File: config.mk
export PLATFORM = asap7
export DESIGN_NAME = mem_port_arbiter_flat
export DESIGN_NICKNAME = d
export VERILOG_FILES = /design/src/rtl/mem_port_arbiter_pkg.sv /design/src/rtl/mem_port_arbiter_if.sv /design/src/rtl/mem_port_arbiter_rr_pick2.sv /design/src/rtl/mem_port_arbiter.sv /design/src/flat_wrapper.sv
export SDC_FILE = /design/constraint.sdc
export NUM_CORES = 1
export LEC_CHECK = 0
export ABC_CLOCK_PERIOD_IN_PS = 355
export BUFFER_PORTS_ARGS = -buffer_cell BUFx2_ASAP7_75t_R
export CAP_MARGIN = 10
export CORE_UTILIZATION = 47
export CORNER = BC
export CTS_CLUSTER_DIAMETER = 5
export CTS_CLUSTER_SIZE = 16
export DETAILED_ROUTE_END_ITERATION = 12
export GPL_ROUTABILITY_DRIVEN = 0
export PLACE_DENSITY = 0.85
export SLEW_MARGIN = 20
export SYNTH_ARGS = -nofsm -noshare
export SYNTH_HDL_FRONTEND = slang
export SYNTH_SLANG_ARGS = --single-unit
File: constraint.sdc
# times in ps, capacitances in fF
create_clock -name clk -period 355 [get_ports clk]
set_input_delay 88.75 -clock clk [delete_from_list [all_inputs] [get_ports clk]]
set_output_delay 88.75 -clock clk [all_outputs]
set_load 2 [all_outputs]
File: src/rtl/mem_port_arbiter_pkg.sv
// Shared types and constants for the two-requester memory port arbiter.
// Opcode/funct3 values are shared with the core controller.
package mem_arb_pkg;

  typedef enum logic [1:0] {
    ST_IDLE      = 2'd0,
    ST_ISSUE     = 2'd1,
    ST_READ_WAIT = 2'd2,
    ST_RESP      = 2'd3
  } arb_state_t;

  typedef enum logic {
    REQ_IF = 1'b0,
    REQ_LS = 1'b1
  } req_id_t;

  localparam logic [2:0] FUNCT3_WORD = 3'b010;

  localparam logic [6:0] OPCODE_LOAD  = 7'b0000011;
  localparam logic [6:0] OPCODE_STORE = 7'b0100011;

  localparam logic [2:0] FUNCT3_SB  = 3'b000;
  localparam logic [2:0] FUNCT3_SH  = 3'b001;
  localparam logic [2:0] FUNCT3_SW  = 3'b010;
  localparam logic [2:0] FUNCT3_LBU = 3'b100;
  localparam logic [2:0] FUNCT3_LHU = 3'b101;

  function automatic req_id_t other_req(input req_id_t id);
    return (id == REQ_IF) ? REQ_LS : REQ_IF;
  endfunction

endpackage

File: src/rtl/mem_port_arbiter_if.sv
// Bundle of requester handshakes and the shared memory port.
// Handshake: a requester raises *_req with stable fields and holds both until it sees a
// one-cycle *_gnt; read data returns later on a one-cycle *_rvalid with *_rdata.
interface mem_port_arbiter_if #(
  parameter int ADDR_W = 32,
  parameter int DATA_W = 32
);
  import mem_arb_pkg::*;

  logic              if_req;
  logic [ADDR_W-1:0] if_addr;
  logic              if_gnt;
  logic              if_rvalid;
  logic [DATA_W-1:0] if_rdata;

  logic              ls_req;
  logic              ls_we;
  logic [2:0]        ls_funct3;
  logic [ADDR_W-1:0] ls_addr;
  logic [DATA_W-1:0] ls_wdata;
  logic              ls_gnt;
  logic              ls_rvalid;
  logic [DATA_W-1:0] ls_rdata;

  logic              write_mem;
  logic [2:0]        funct3;
  logic [ADDR_W-1:0] write_address;
  logic [DATA_W-1:0] write_data;
  logic [ADDR_W-1:0] read_address;
  logic [DATA_W-1:0] read_data;

  arb_state_t        dbg_state;

  modport master (
    input  if_req, if_addr, ls_req, ls_we, ls_funct3, ls_addr, ls_wdata, read_data,
    output if_gnt, if_rvalid, if_rdata, ls_gnt, ls_rvalid, ls_rdata,
    output write_mem, funct3, write_address, write_data, read_address, dbg_state
  );

  modport slave (
    output if_req, if_addr, ls_req, ls_we, ls_funct3, ls_addr, ls_wdata, read_data,
    input  if_gnt, if_rvalid, if_rdata, ls_gnt, ls_rvalid, ls_rdata,
    input  write_mem, funct3, write_address, write_data, read_address, dbg_state
  );

endinterface

File: src/rtl/mem_port_arbiter_rr_pick2.sv
// Two-input round-robin picker: on a tie the requester that did not win last time wins.
module rr_pick2
  import mem_arb_pkg::*;
(
  input  logic    req_if_i,
  input  logic    req_ls_i,
  input  req_id_t last_i,
  output req_id_t winner_o,
  output logic    valid_o
);

  always_comb begin
    winner_o = REQ_IF;
    valid_o  = req_if_i | req_ls_i;
    if (req_if_i && req_ls_i) begin
      winner_o = other_req(last_i);
    end else if (req_ls_i) begin
      winner_o = REQ_LS;
    end
  end

endmodule

File: src/rtl/mem_port_arbiter.sv
// Serialises instruction-fetch and load/store accesses onto one memory port.
// All port outputs are registered; a read waits READ_LAT cycles before capture.
module mem_port_arbiter
  import mem_arb_pkg::*;
#(
  parameter int ADDR_W   = 32,
  parameter int DATA_W   = 32,
  parameter int READ_LAT = 1
) (
  input logic                clk,
  input logic                rst,
  mem_port_arbiter_if.master bus
);

  localparam int              CNT_W    = (READ_LAT > 1) ? $clog2(READ_LAT) : 1;
  localparam logic [CNT_W-1:0] CNT_LAST = CNT_W'(READ_LAT - 1);

  arb_state_t        state_q;
  req_id_t           last_q;
  req_id_t           owner_q;
  logic              is_store_q;
  logic [CNT_W-1:0]  cnt_q;

  logic              if_gnt_q;
  logic              if_rvalid_q;
  logic [DATA_W-1:0] if_rdata_q;
  logic              ls_gnt_q;
  logic              ls_rvalid_q;
  logic [DATA_W-1:0] ls_rdata_q;
  logic              write_mem_q;
  logic [2:0]        funct3_q;
  logic [ADDR_W-1:0] write_address_q;
  logic [DATA_W-1:0] write_data_q;
  logic [ADDR_W-1:0] read_address_q;

  req_id_t           pick_winner;
  logic              pick_valid;

  rr_pick2 u_pick (
    .req_if_i (bus.if_req),
    .req_ls_i (bus.ls_req),
    .last_i   (last_q),
    .winner_o (pick_winner),
    .valid_o  (pick_valid)
  );

  always_ff @(posedge clk) begin
    if (rst) begin
      state_q         <= ST_IDLE;
      last_q          <= REQ_IF;
      owner_q         <= REQ_IF;
      is_store_q      <= 1'b0;
      cnt_q           <= '0;
      if_gnt_q        <= 1'b0;
      if_rvalid_q     <= 1'b0;
      if_rdata_q      <= '0;
      ls_gnt_q        <= 1'b0;
      ls_rvalid_q     <= 1'b0;
      ls_rdata_q      <= '0;
      write_mem_q     <= 1'b0;
      funct3_q        <= FUNCT3_WORD;
      write_address_q <= '0;
      write_data_q    <= '0;
      read_address_q  <= '0;
    end else begin
      // Pulses last exactly one cycle unless a state below re-asserts them.
      if_gnt_q    <= 1'b0;
      ls_gnt_q    <= 1'b0;
      if_rvalid_q <= 1'b0;
      ls_rvalid_q <= 1'b0;
      write_mem_q <= 1'b0;

      case (state_q)
        ST_IDLE: begin
          if (pick_valid) begin
            state_q <= ST_ISSUE;
            last_q  <= pick_winner;
            owner_q <= pick_winner;
            if (pick_winner == REQ_IF) begin
              if_gnt_q       <= 1'b1;
              is_store_q     <= 1'b0;
              read_address_q <= bus.if_addr;
              funct3_q       <= FUNCT3_WORD;
            end else begin
              ls_gnt_q   <= 1'b1;
              is_store_q <= bus.ls_we;
              funct3_q   <= bus.ls_funct3;
              if (bus.ls_we) begin
                write_mem_q     <= 1'b1;
                write_address_q <= bus.ls_addr;
                write_data_q    <= bus.ls_wdata;
              end else begin
                read_address_q <= bus.ls_addr;
              end
            end
          end
        end

        ST_ISSUE: begin
          cnt_q   <= '0;
          state_q <= is_store_q ? ST_IDLE : ST_READ_WAIT;
        end

        ST_READ_WAIT: begin
          // Last wait cycle is cycle G+READ_LAT, when memory data is valid.
          if (cnt_q == CNT_LAST) begin
            state_q <= ST_RESP;
            if (owner_q == REQ_IF) begin
              if_rvalid_q <= 1'b1;
              if_rdata_q  <= bus.read_data;
            end else begin
              ls_rvalid_q <= 1'b1;
              ls_rdata_q  <= bus.read_data;
            end
          end else begin
            cnt_q <= cnt_q + 1'b1;
          end
        end

        ST_RESP: begin
          state_q <= ST_IDLE;
        end

        default: begin
          state_q <= ST_IDLE;
        end
      endcase
    end
  end

  assign bus.if_gnt        = if_gnt_q;
  assign bus.if_rvalid     = if_rvalid_q;
  assign bus.if_rdata      = if_rdata_q;
  assign bus.ls_gnt        = ls_gnt_q;
  assign bus.ls_rvalid     = ls_rvalid_q;
  assign bus.ls_rdata      = ls_rdata_q;
  assign bus.write_mem     = write_mem_q;
  assign bus.funct3        = funct3_q;
  assign bus.write_address = write_address_q;
  assign bus.write_data    = write_data_q;
  assign bus.read_address  = read_address_q;
  assign bus.dbg_state     = state_q;

endmodule
File: src/flat_wrapper.sv
// flat-port wrapper written by rule: the top's interface ports become plain ports
module mem_port_arbiter_flat import mem_arb_pkg::*;
#(
  parameter int ADDR_W   = 32,
  parameter int DATA_W   = 32,
  parameter int READ_LAT = 1
)
  (clk, rst, bus_if_req, bus_if_addr, bus_ls_req, bus_ls_we, bus_ls_funct3, bus_ls_addr, bus_ls_wdata, bus_read_data, bus_if_gnt, bus_if_rvalid, bus_if_rdata, bus_ls_gnt, bus_ls_rvalid, bus_ls_rdata, bus_write_mem, bus_funct3, bus_write_address, bus_write_data, bus_read_address, bus_dbg_state);
  mem_port_arbiter_if #(.ADDR_W(ADDR_W), .DATA_W(DATA_W)) bus_i ();
  input logic clk;
  input logic rst;
  input wire logic [$bits(bus_i.if_req)-1:0] bus_if_req;
  input wire logic [$bits(bus_i.if_addr)-1:0] bus_if_addr;
  input wire logic [$bits(bus_i.ls_req)-1:0] bus_ls_req;
  input wire logic [$bits(bus_i.ls_we)-1:0] bus_ls_we;
  input wire logic [$bits(bus_i.ls_funct3)-1:0] bus_ls_funct3;
  input wire logic [$bits(bus_i.ls_addr)-1:0] bus_ls_addr;
  input wire logic [$bits(bus_i.ls_wdata)-1:0] bus_ls_wdata;
  input wire logic [$bits(bus_i.read_data)-1:0] bus_read_data;
  output wire logic [$bits(bus_i.if_gnt)-1:0] bus_if_gnt;
  output wire logic [$bits(bus_i.if_rvalid)-1:0] bus_if_rvalid;
  output wire logic [$bits(bus_i.if_rdata)-1:0] bus_if_rdata;
  output wire logic [$bits(bus_i.ls_gnt)-1:0] bus_ls_gnt;
  output wire logic [$bits(bus_i.ls_rvalid)-1:0] bus_ls_rvalid;
  output wire logic [$bits(bus_i.ls_rdata)-1:0] bus_ls_rdata;
  output wire logic [$bits(bus_i.write_mem)-1:0] bus_write_mem;
  output wire logic [$bits(bus_i.funct3)-1:0] bus_funct3;
  output wire logic [$bits(bus_i.write_address)-1:0] bus_write_address;
  output wire logic [$bits(bus_i.write_data)-1:0] bus_write_data;
  output wire logic [$bits(bus_i.read_address)-1:0] bus_read_address;
  output wire logic [$bits(bus_i.dbg_state)-1:0] bus_dbg_state;
  assign bus_i.if_req = bus_if_req;
  assign bus_i.if_addr = bus_if_addr;
  assign bus_i.ls_req = bus_ls_req;
  assign bus_i.ls_we = bus_ls_we;
  assign bus_i.ls_funct3 = bus_ls_funct3;
  assign bus_i.ls_addr = bus_ls_addr;
  assign bus_i.ls_wdata = bus_ls_wdata;
  assign bus_i.read_data = bus_read_data;
  assign bus_if_gnt = bus_i.if_gnt;
  assign bus_if_rvalid = bus_i.if_rvalid;
  assign bus_if_rdata = bus_i.if_rdata;
  assign bus_ls_gnt = bus_i.ls_gnt;
  assign bus_ls_rvalid = bus_i.ls_rvalid;
  assign bus_ls_rdata = bus_i.ls_rdata;
  assign bus_write_mem = bus_i.write_mem;
  assign bus_funct3 = bus_i.funct3;
  assign bus_write_address = bus_i.write_address;
  assign bus_write_data = bus_i.write_data;
  assign bus_read_address = bus_i.read_address;
  assign bus_dbg_state = bus_i.dbg_state;
  mem_port_arbiter #(.ADDR_W(ADDR_W), .DATA_W(DATA_W), .READ_LAT(READ_LAT)) u_core (.clk(clk), .rst(rst), .bus(bus_i));
endmodule
# --- Yosys cells after proc, flatten, opt, wreduce, memory -nomap -nowiden ---
# Index checks and enable logic that the tools add are counted.
totals:
  register_bits: 173
  out_inout_bits: 170
  elab_cells: 58
classes:
  reduce_logical: 12
  n_bitwise: 7
  eq_ne: 6
  n_mux: 17
  add_sub_neg: 1
op_table:
  columns: ["cell", "n"]
  rows:
  - ["$mux 32", 2]
  - ["$mux 1", 9]
  - ["$reduce_and 3->1", 3]
  - ["$pmux 2 s4", 1]
  - ["$mux 2", 3]
  - ["$not 1->1", 6]
  - ["$reduce_or 3->1", 2]
  - ["$eq 2x2->1 const B", 2]
  - ["$ne 2x2->1 const B", 2]
  - ["$reduce_and 2->1", 2]
  - ["$reduce_and 4->1", 1]
  - ["$reduce_or 4->1", 1]
  - ["$mux 3", 1]
  - ["$eq 2x1->1 const B", 1]
  - ["$logic_not 2->1", 1]
  - ["$ne 2x1->1 const B", 1]
  - ["$pmux 1 s2", 1]
  - ["$reduce_bool 2->1", 1]
  - ["$add 1x1->1 const B", 1]
  - ["$logic_and 1x1->1", 1]
  - ["$or 1x1->1", 1]

# --- Logic depth before layout (Yosys ltp) ---
depth:
  ltp_word: 4
  depth_mapped: 7

# --- Hierarchy ---
# Synthesis repeated with hierarchy kept, for this count alone.
unflattened:
  hier_cells: 845
  area_unflattened_um2: 107.061
by_module_without_submodules:
  columns: ["module", "cells_per_inst", "area_each_um2", "instances"]
  rows:
  - ["mem_port_arbiter", 842, 106.798, 1]
  - ["rr_pick2", 3, 0.262, 1]

# --- Least setup slack after synthesis ---
# No wires, ideal clock.
synth_timing:
  kind: "input port to flip-flop"
  from: "input bus_ls_req"
  to: "register u_core.write_address_q[10], in the netlist u_core.bus.write_address[10]"
  setup_time_ps: 15.2
  cell_stages: 6
  path_slack_ps: 129.2
  arrival_time_ps: 210.6
  n_path_buf: 3
  path_cell_list: "BUFx2 -> OA211x2 -> BUFx6f -> NAND2x2 -> BUFx3 -> OA211x2"
synth_via:
  elab_chain_len: 3
  elab_cells_between_ends: 5
  classes_between: "mux (2); bitwise (1); reduce/logical (2)"
synth_lines:
  columns: ["element", "line", "source"]
  rows:
  - ["start: declaration", "flat_wrapper.sv:14", "input wire logic [$bits(bus_i.ls_req)-1:0] bus_ls_req;"]
  - ["$mux 1 or $logic_and 1x1->1 (tied branches)", "mem_port_arbiter_rr_pick2.sv:17, mem_port_arbiter_rr_pick2.sv:15", null]
  - ["$mux 1", "mem_port_arbiter_rr_pick2.sv:15", "if (req_if_i && req_ls_i) begin"]
  - ["$reduce_and 4->1 (no source line) (*)", null, null]
  - ["end signal: assignment", "mem_port_arbiter.sv:90", "write_address_q <= bus.ls_addr;"]
  - ["end: declaration", "mem_port_arbiter.sv:32", "logic [ADDR_W-1:0] write_address_q;"]
# Mark *: on every way between the ends. The rest lies on a longest branch, timed or not.
# A chain may end at the register's enable or synchronous reset.

# --- Worst setup path after layout ---
layout_timing:
  from: "register u_core.state_q[0], in the netlist u_core.bus.dbg_state[0]"
  to: "output bus_dbg_state[0]"
layout_lines:
  columns: ["element", "line", "source"]
  rows:
  - ["start: declaration", "mem_port_arbiter.sv:18", "arb_state_t state_q;"]
  - ["start signal: assignment", "mem_port_arbiter.sv:101", "state_q <= is_store_q ? ST_IDLE : ST_READ_WAIT;"]
  - ["end: declaration", "flat_wrapper.sv:31", "output wire logic [$bits(bus_i.dbg_state)-1:0] bus_dbg_state;"]
# No word-level cell between the ends.

==> run metrics <==
Reg clk slew, reported paths between 10 and 15 ps; post-synth cell types 19; Post-Syn Nets between 900 and 1000; RSZ-0062 raised after global routing false; Syn Std Cell Area about 110 um2; CP Capture Type primary output; Mapped Cells about 840; Inserted Diodes 0; crit-path max FO 5; wire length on M2 919 um; Post-Route Skew 2.71 ps; Max Root-Sink Buffers 2; Seq/Total Area, Yosys 45.8%; cells on worst reg2reg path 5; vias after detailed routing about 8700; final WL between 2000 and 3000 um; Total GRT Usage between 10% and 20%; hold_buf cts 0; Area Growth Syn to Fin 25.2%; Final Non-Filler Cells approximately 1200; Hold WC Path Type reg2reg; row count between 50 and 60; DPL Wire Length 1940 um; Req. time, crit path approximately 270 ps; 1st-iter DRT viols ~180; CTS tree done; CP max-delay cell DFFHQNx1; die area between 200 and 300 um2; Setup WS pre-CTS about 62 ps; number of remaining DRC errors 0; Peak supply drop about 6.2 mV; crit share post-route between 60 and 70%; PostCTS Resize Cnt 0; Tightest Pin Transition 133 ps; DRT Pass-1 Iters 3; r2r startpoint u_core.last_q; grt ovf 0; Max-slew headroom between 50% and 60%; CTS Sinks about 170; I/O Pins 306; clk root buf BUFx4; Vias per Instance just over 7; first-pass GRT wire length 4150 um; DR WL M3 approximately 1200 um; Port Buf Inserts between 300 and 400; Placed Cells roughly 1200; total CTS buffers 17; Clk Latency, worst-skew pair ~60 ps; R2R setup slack around 120 ps; CP cell instances INVx1, BUFx2; Yosys Warn Count 1; post-route minimum period between 200 and 250 ps; CP max stage delay between 40 and 50 ps; worst setup path category reg2out; Peak Freq 4.15 GHz; worst reg2reg endpoint u_core.bus.if_rdata[5]; Critical Path AT between 150 and 200 ps; synthesis-stage register bit count around 170; setup tns final 0 ps; Final Max Tran Viols 0; Wirelength per Cell about 2.2 um; Worst Hold Depth 1; DIE WIDTH roughly 17 um; # Post-CTS Setup Buffers 0; Die Y between 15 and 20 um; Fin Hold WS around 41 ps; nets roughly 1200; Pleak about 83 nW; Final ANT Viol Nets 0; routed wl M4 around 360 um; setup ws final between 100 and 150 ps; average size of a mapped cell 0.130 um2; crit path launch u_core.bus.dbg_state[0]; Hold Vio Cnt, Final 0; final setup fails 0; # Max-Cap Violations 0; pwr dens about 15000 nW/um2; Power Total ~0.002 W; proportion of layout cells with a drive suffix above 1 between 40% and 50%; CORE AREA between 200 and 250 um2; Worst Setup EP bus_dbg_state[0]; H-Tree Level Count 4; Initial Util 47.5%; largest net degree at the start of global routing around 60; status finished clean; Startpoint Class register; via count of the first global-routing pass ~8400
-- per-layer routing --
layer | track usage (%) | vias to the layer above | share of wire [%]
M1 | - | 3340 | -
M2 | 22.9 | 4475 | 35
M3 | 20.2 | 695 | 46
M4 | 4.71 | 190 | 13
M5 | 4.47 | 4 | 6.0
M6 | 0 | 4 | 0
M7 | 0 | - | 0
-- final cells by class --
cell class / count / area (um2)
Clock inverter: 6 / 1.27
Inverter: 176 / 7.71
Multi-Input combinational cell: 416 / 45.3
Fill cell: 1100 / 93.3
Clock buffer: 25 / 5.50
Timing Repair Buffer: 320 / 23.8
Tap cell: 112 / 3.27
Sequential cell: 172 / 50.2
-- per-stage QoR --
stage	instance area [um2]	util, %
6_report	137	59.5
5_1_grt	137	59.5
4_1_cts	137	59.5
3_5_place_dp	130	56.6
3_3_place_gp	130	56.6
2_1_floorplan	109	-
-- report_power, final --
group / total [W] / leakage [nW] / internal (W) / switching (W)
logic: 0.000402 / 48.8 / 0.000198 / 0.000205
registers: 0.000849 / 28.0 / 0.000818 / 0.0000305
clock network: 0.000750 / 5.81 / 0.000450 / 0.000300
total: 0.00200 / 82.6 / 0.00147 / 0.000536
-- cells in the mapped netlist (all sizes together) --
library cell    n  area share, %
INV           176            7.0
DFFHQN        172             46
OA211         161             17
BUF            77            5.8
AO21           68            5.4
NAND2          68            5.5
AND3           35            2.8
AOI211         33            5.3
AOI21          32            3.4
AND2            7           0.61
AO22            4           0.48
OR3             4           0.32
NOR2            3           0.24
NAND3           1           0.15
-- cell usage in the layout (no fill, tap or decap) --
| cell | n |
|---|---|
| AND2x2 | 6 |
| AND2x4 | 1 |
| AND3x1 | 35 |
| AO21x1 | 68 |
| AO22x1 | 4 |
| AOI211x1 | 33 |
| AOI21x1 | 32 |
| BUFx10 | 16 |
| BUFx12 | 2 |
| BUFx2 | 305 |
| BUFx24 | 3 |
| BUFx3 | 11 |
| BUFx4 | 1 |
| BUFx4f | 3 |
| BUFx6f | 4 |
| CKINVDCx5p33 | 2 |
| CKINVDCx6p67 | 1 |
| DFFHQNx1 | 172 |
| INVx1 | 175 |
| INVx2 | 1 |
| INVx3 | 1 |
| INVx5 | 2 |
| NAND2x1 | 67 |
| NAND2x2 | 1 |
| NAND3x1 | 1 |
| NOR2x1 | 3 |
| OA211x2 | 161 |
| OR3x1 | 2 |
| OR3x2 | 2 |
-- worst max-delay path: cells and delay by family, from the launching register on --
kind     cells  cell delay (ps)
flops        1               49
buf+inv      2               41
-- how the worst min path moves through the flow --
| stage | from | endpoint | slack (ps) |
|---|---|---|---|
| after floorplan | u_core.is_store_q | u_core.is_store_q | 38 |
| after global placement | u_core.is_store_q | u_core.is_store_q | 41 |
| after detailed placement | u_core.is_store_q | u_core.is_store_q | 41 |
| after CTS | u_core.is_store_q | u_core.is_store_q | 42 |
| after global routing | bus_ls_wdata[19] | u_core.bus.write_data[19] | 40 |
| final | u_core.is_store_q | u_core.is_store_q | 41 |
-- sequential cells by signal, summed over array words and instances (netlist names) --
name	count
u_core.bus.write_data	32
u_core.bus.ls_gnt	1
u_core.is_store_q	1
u_core.bus.ls_rvalid	1
u_core.bus.write_address	32
u_core.bus.if_rdata	32
u_core.bus.write_mem	1
u_core.bus.ls_rdata	32
u_core.bus.if_gnt	1
u_core.bus.if_rvalid	1
u_core.bus.dbg_state	2
u_core.bus.funct3	3
u_core.last_q	1
u_core.bus.read_address	32
-- cell families after synthesis --
logic type | count (synthesis) | share of synthesized area [%]
buf+inv | 253 | 12.8
simple gates | 118 | 9.61
flops | 172 | 45.8
compound gates | 298 | 31.8
No activity file was read; power rests on OpenSTA's default activity.
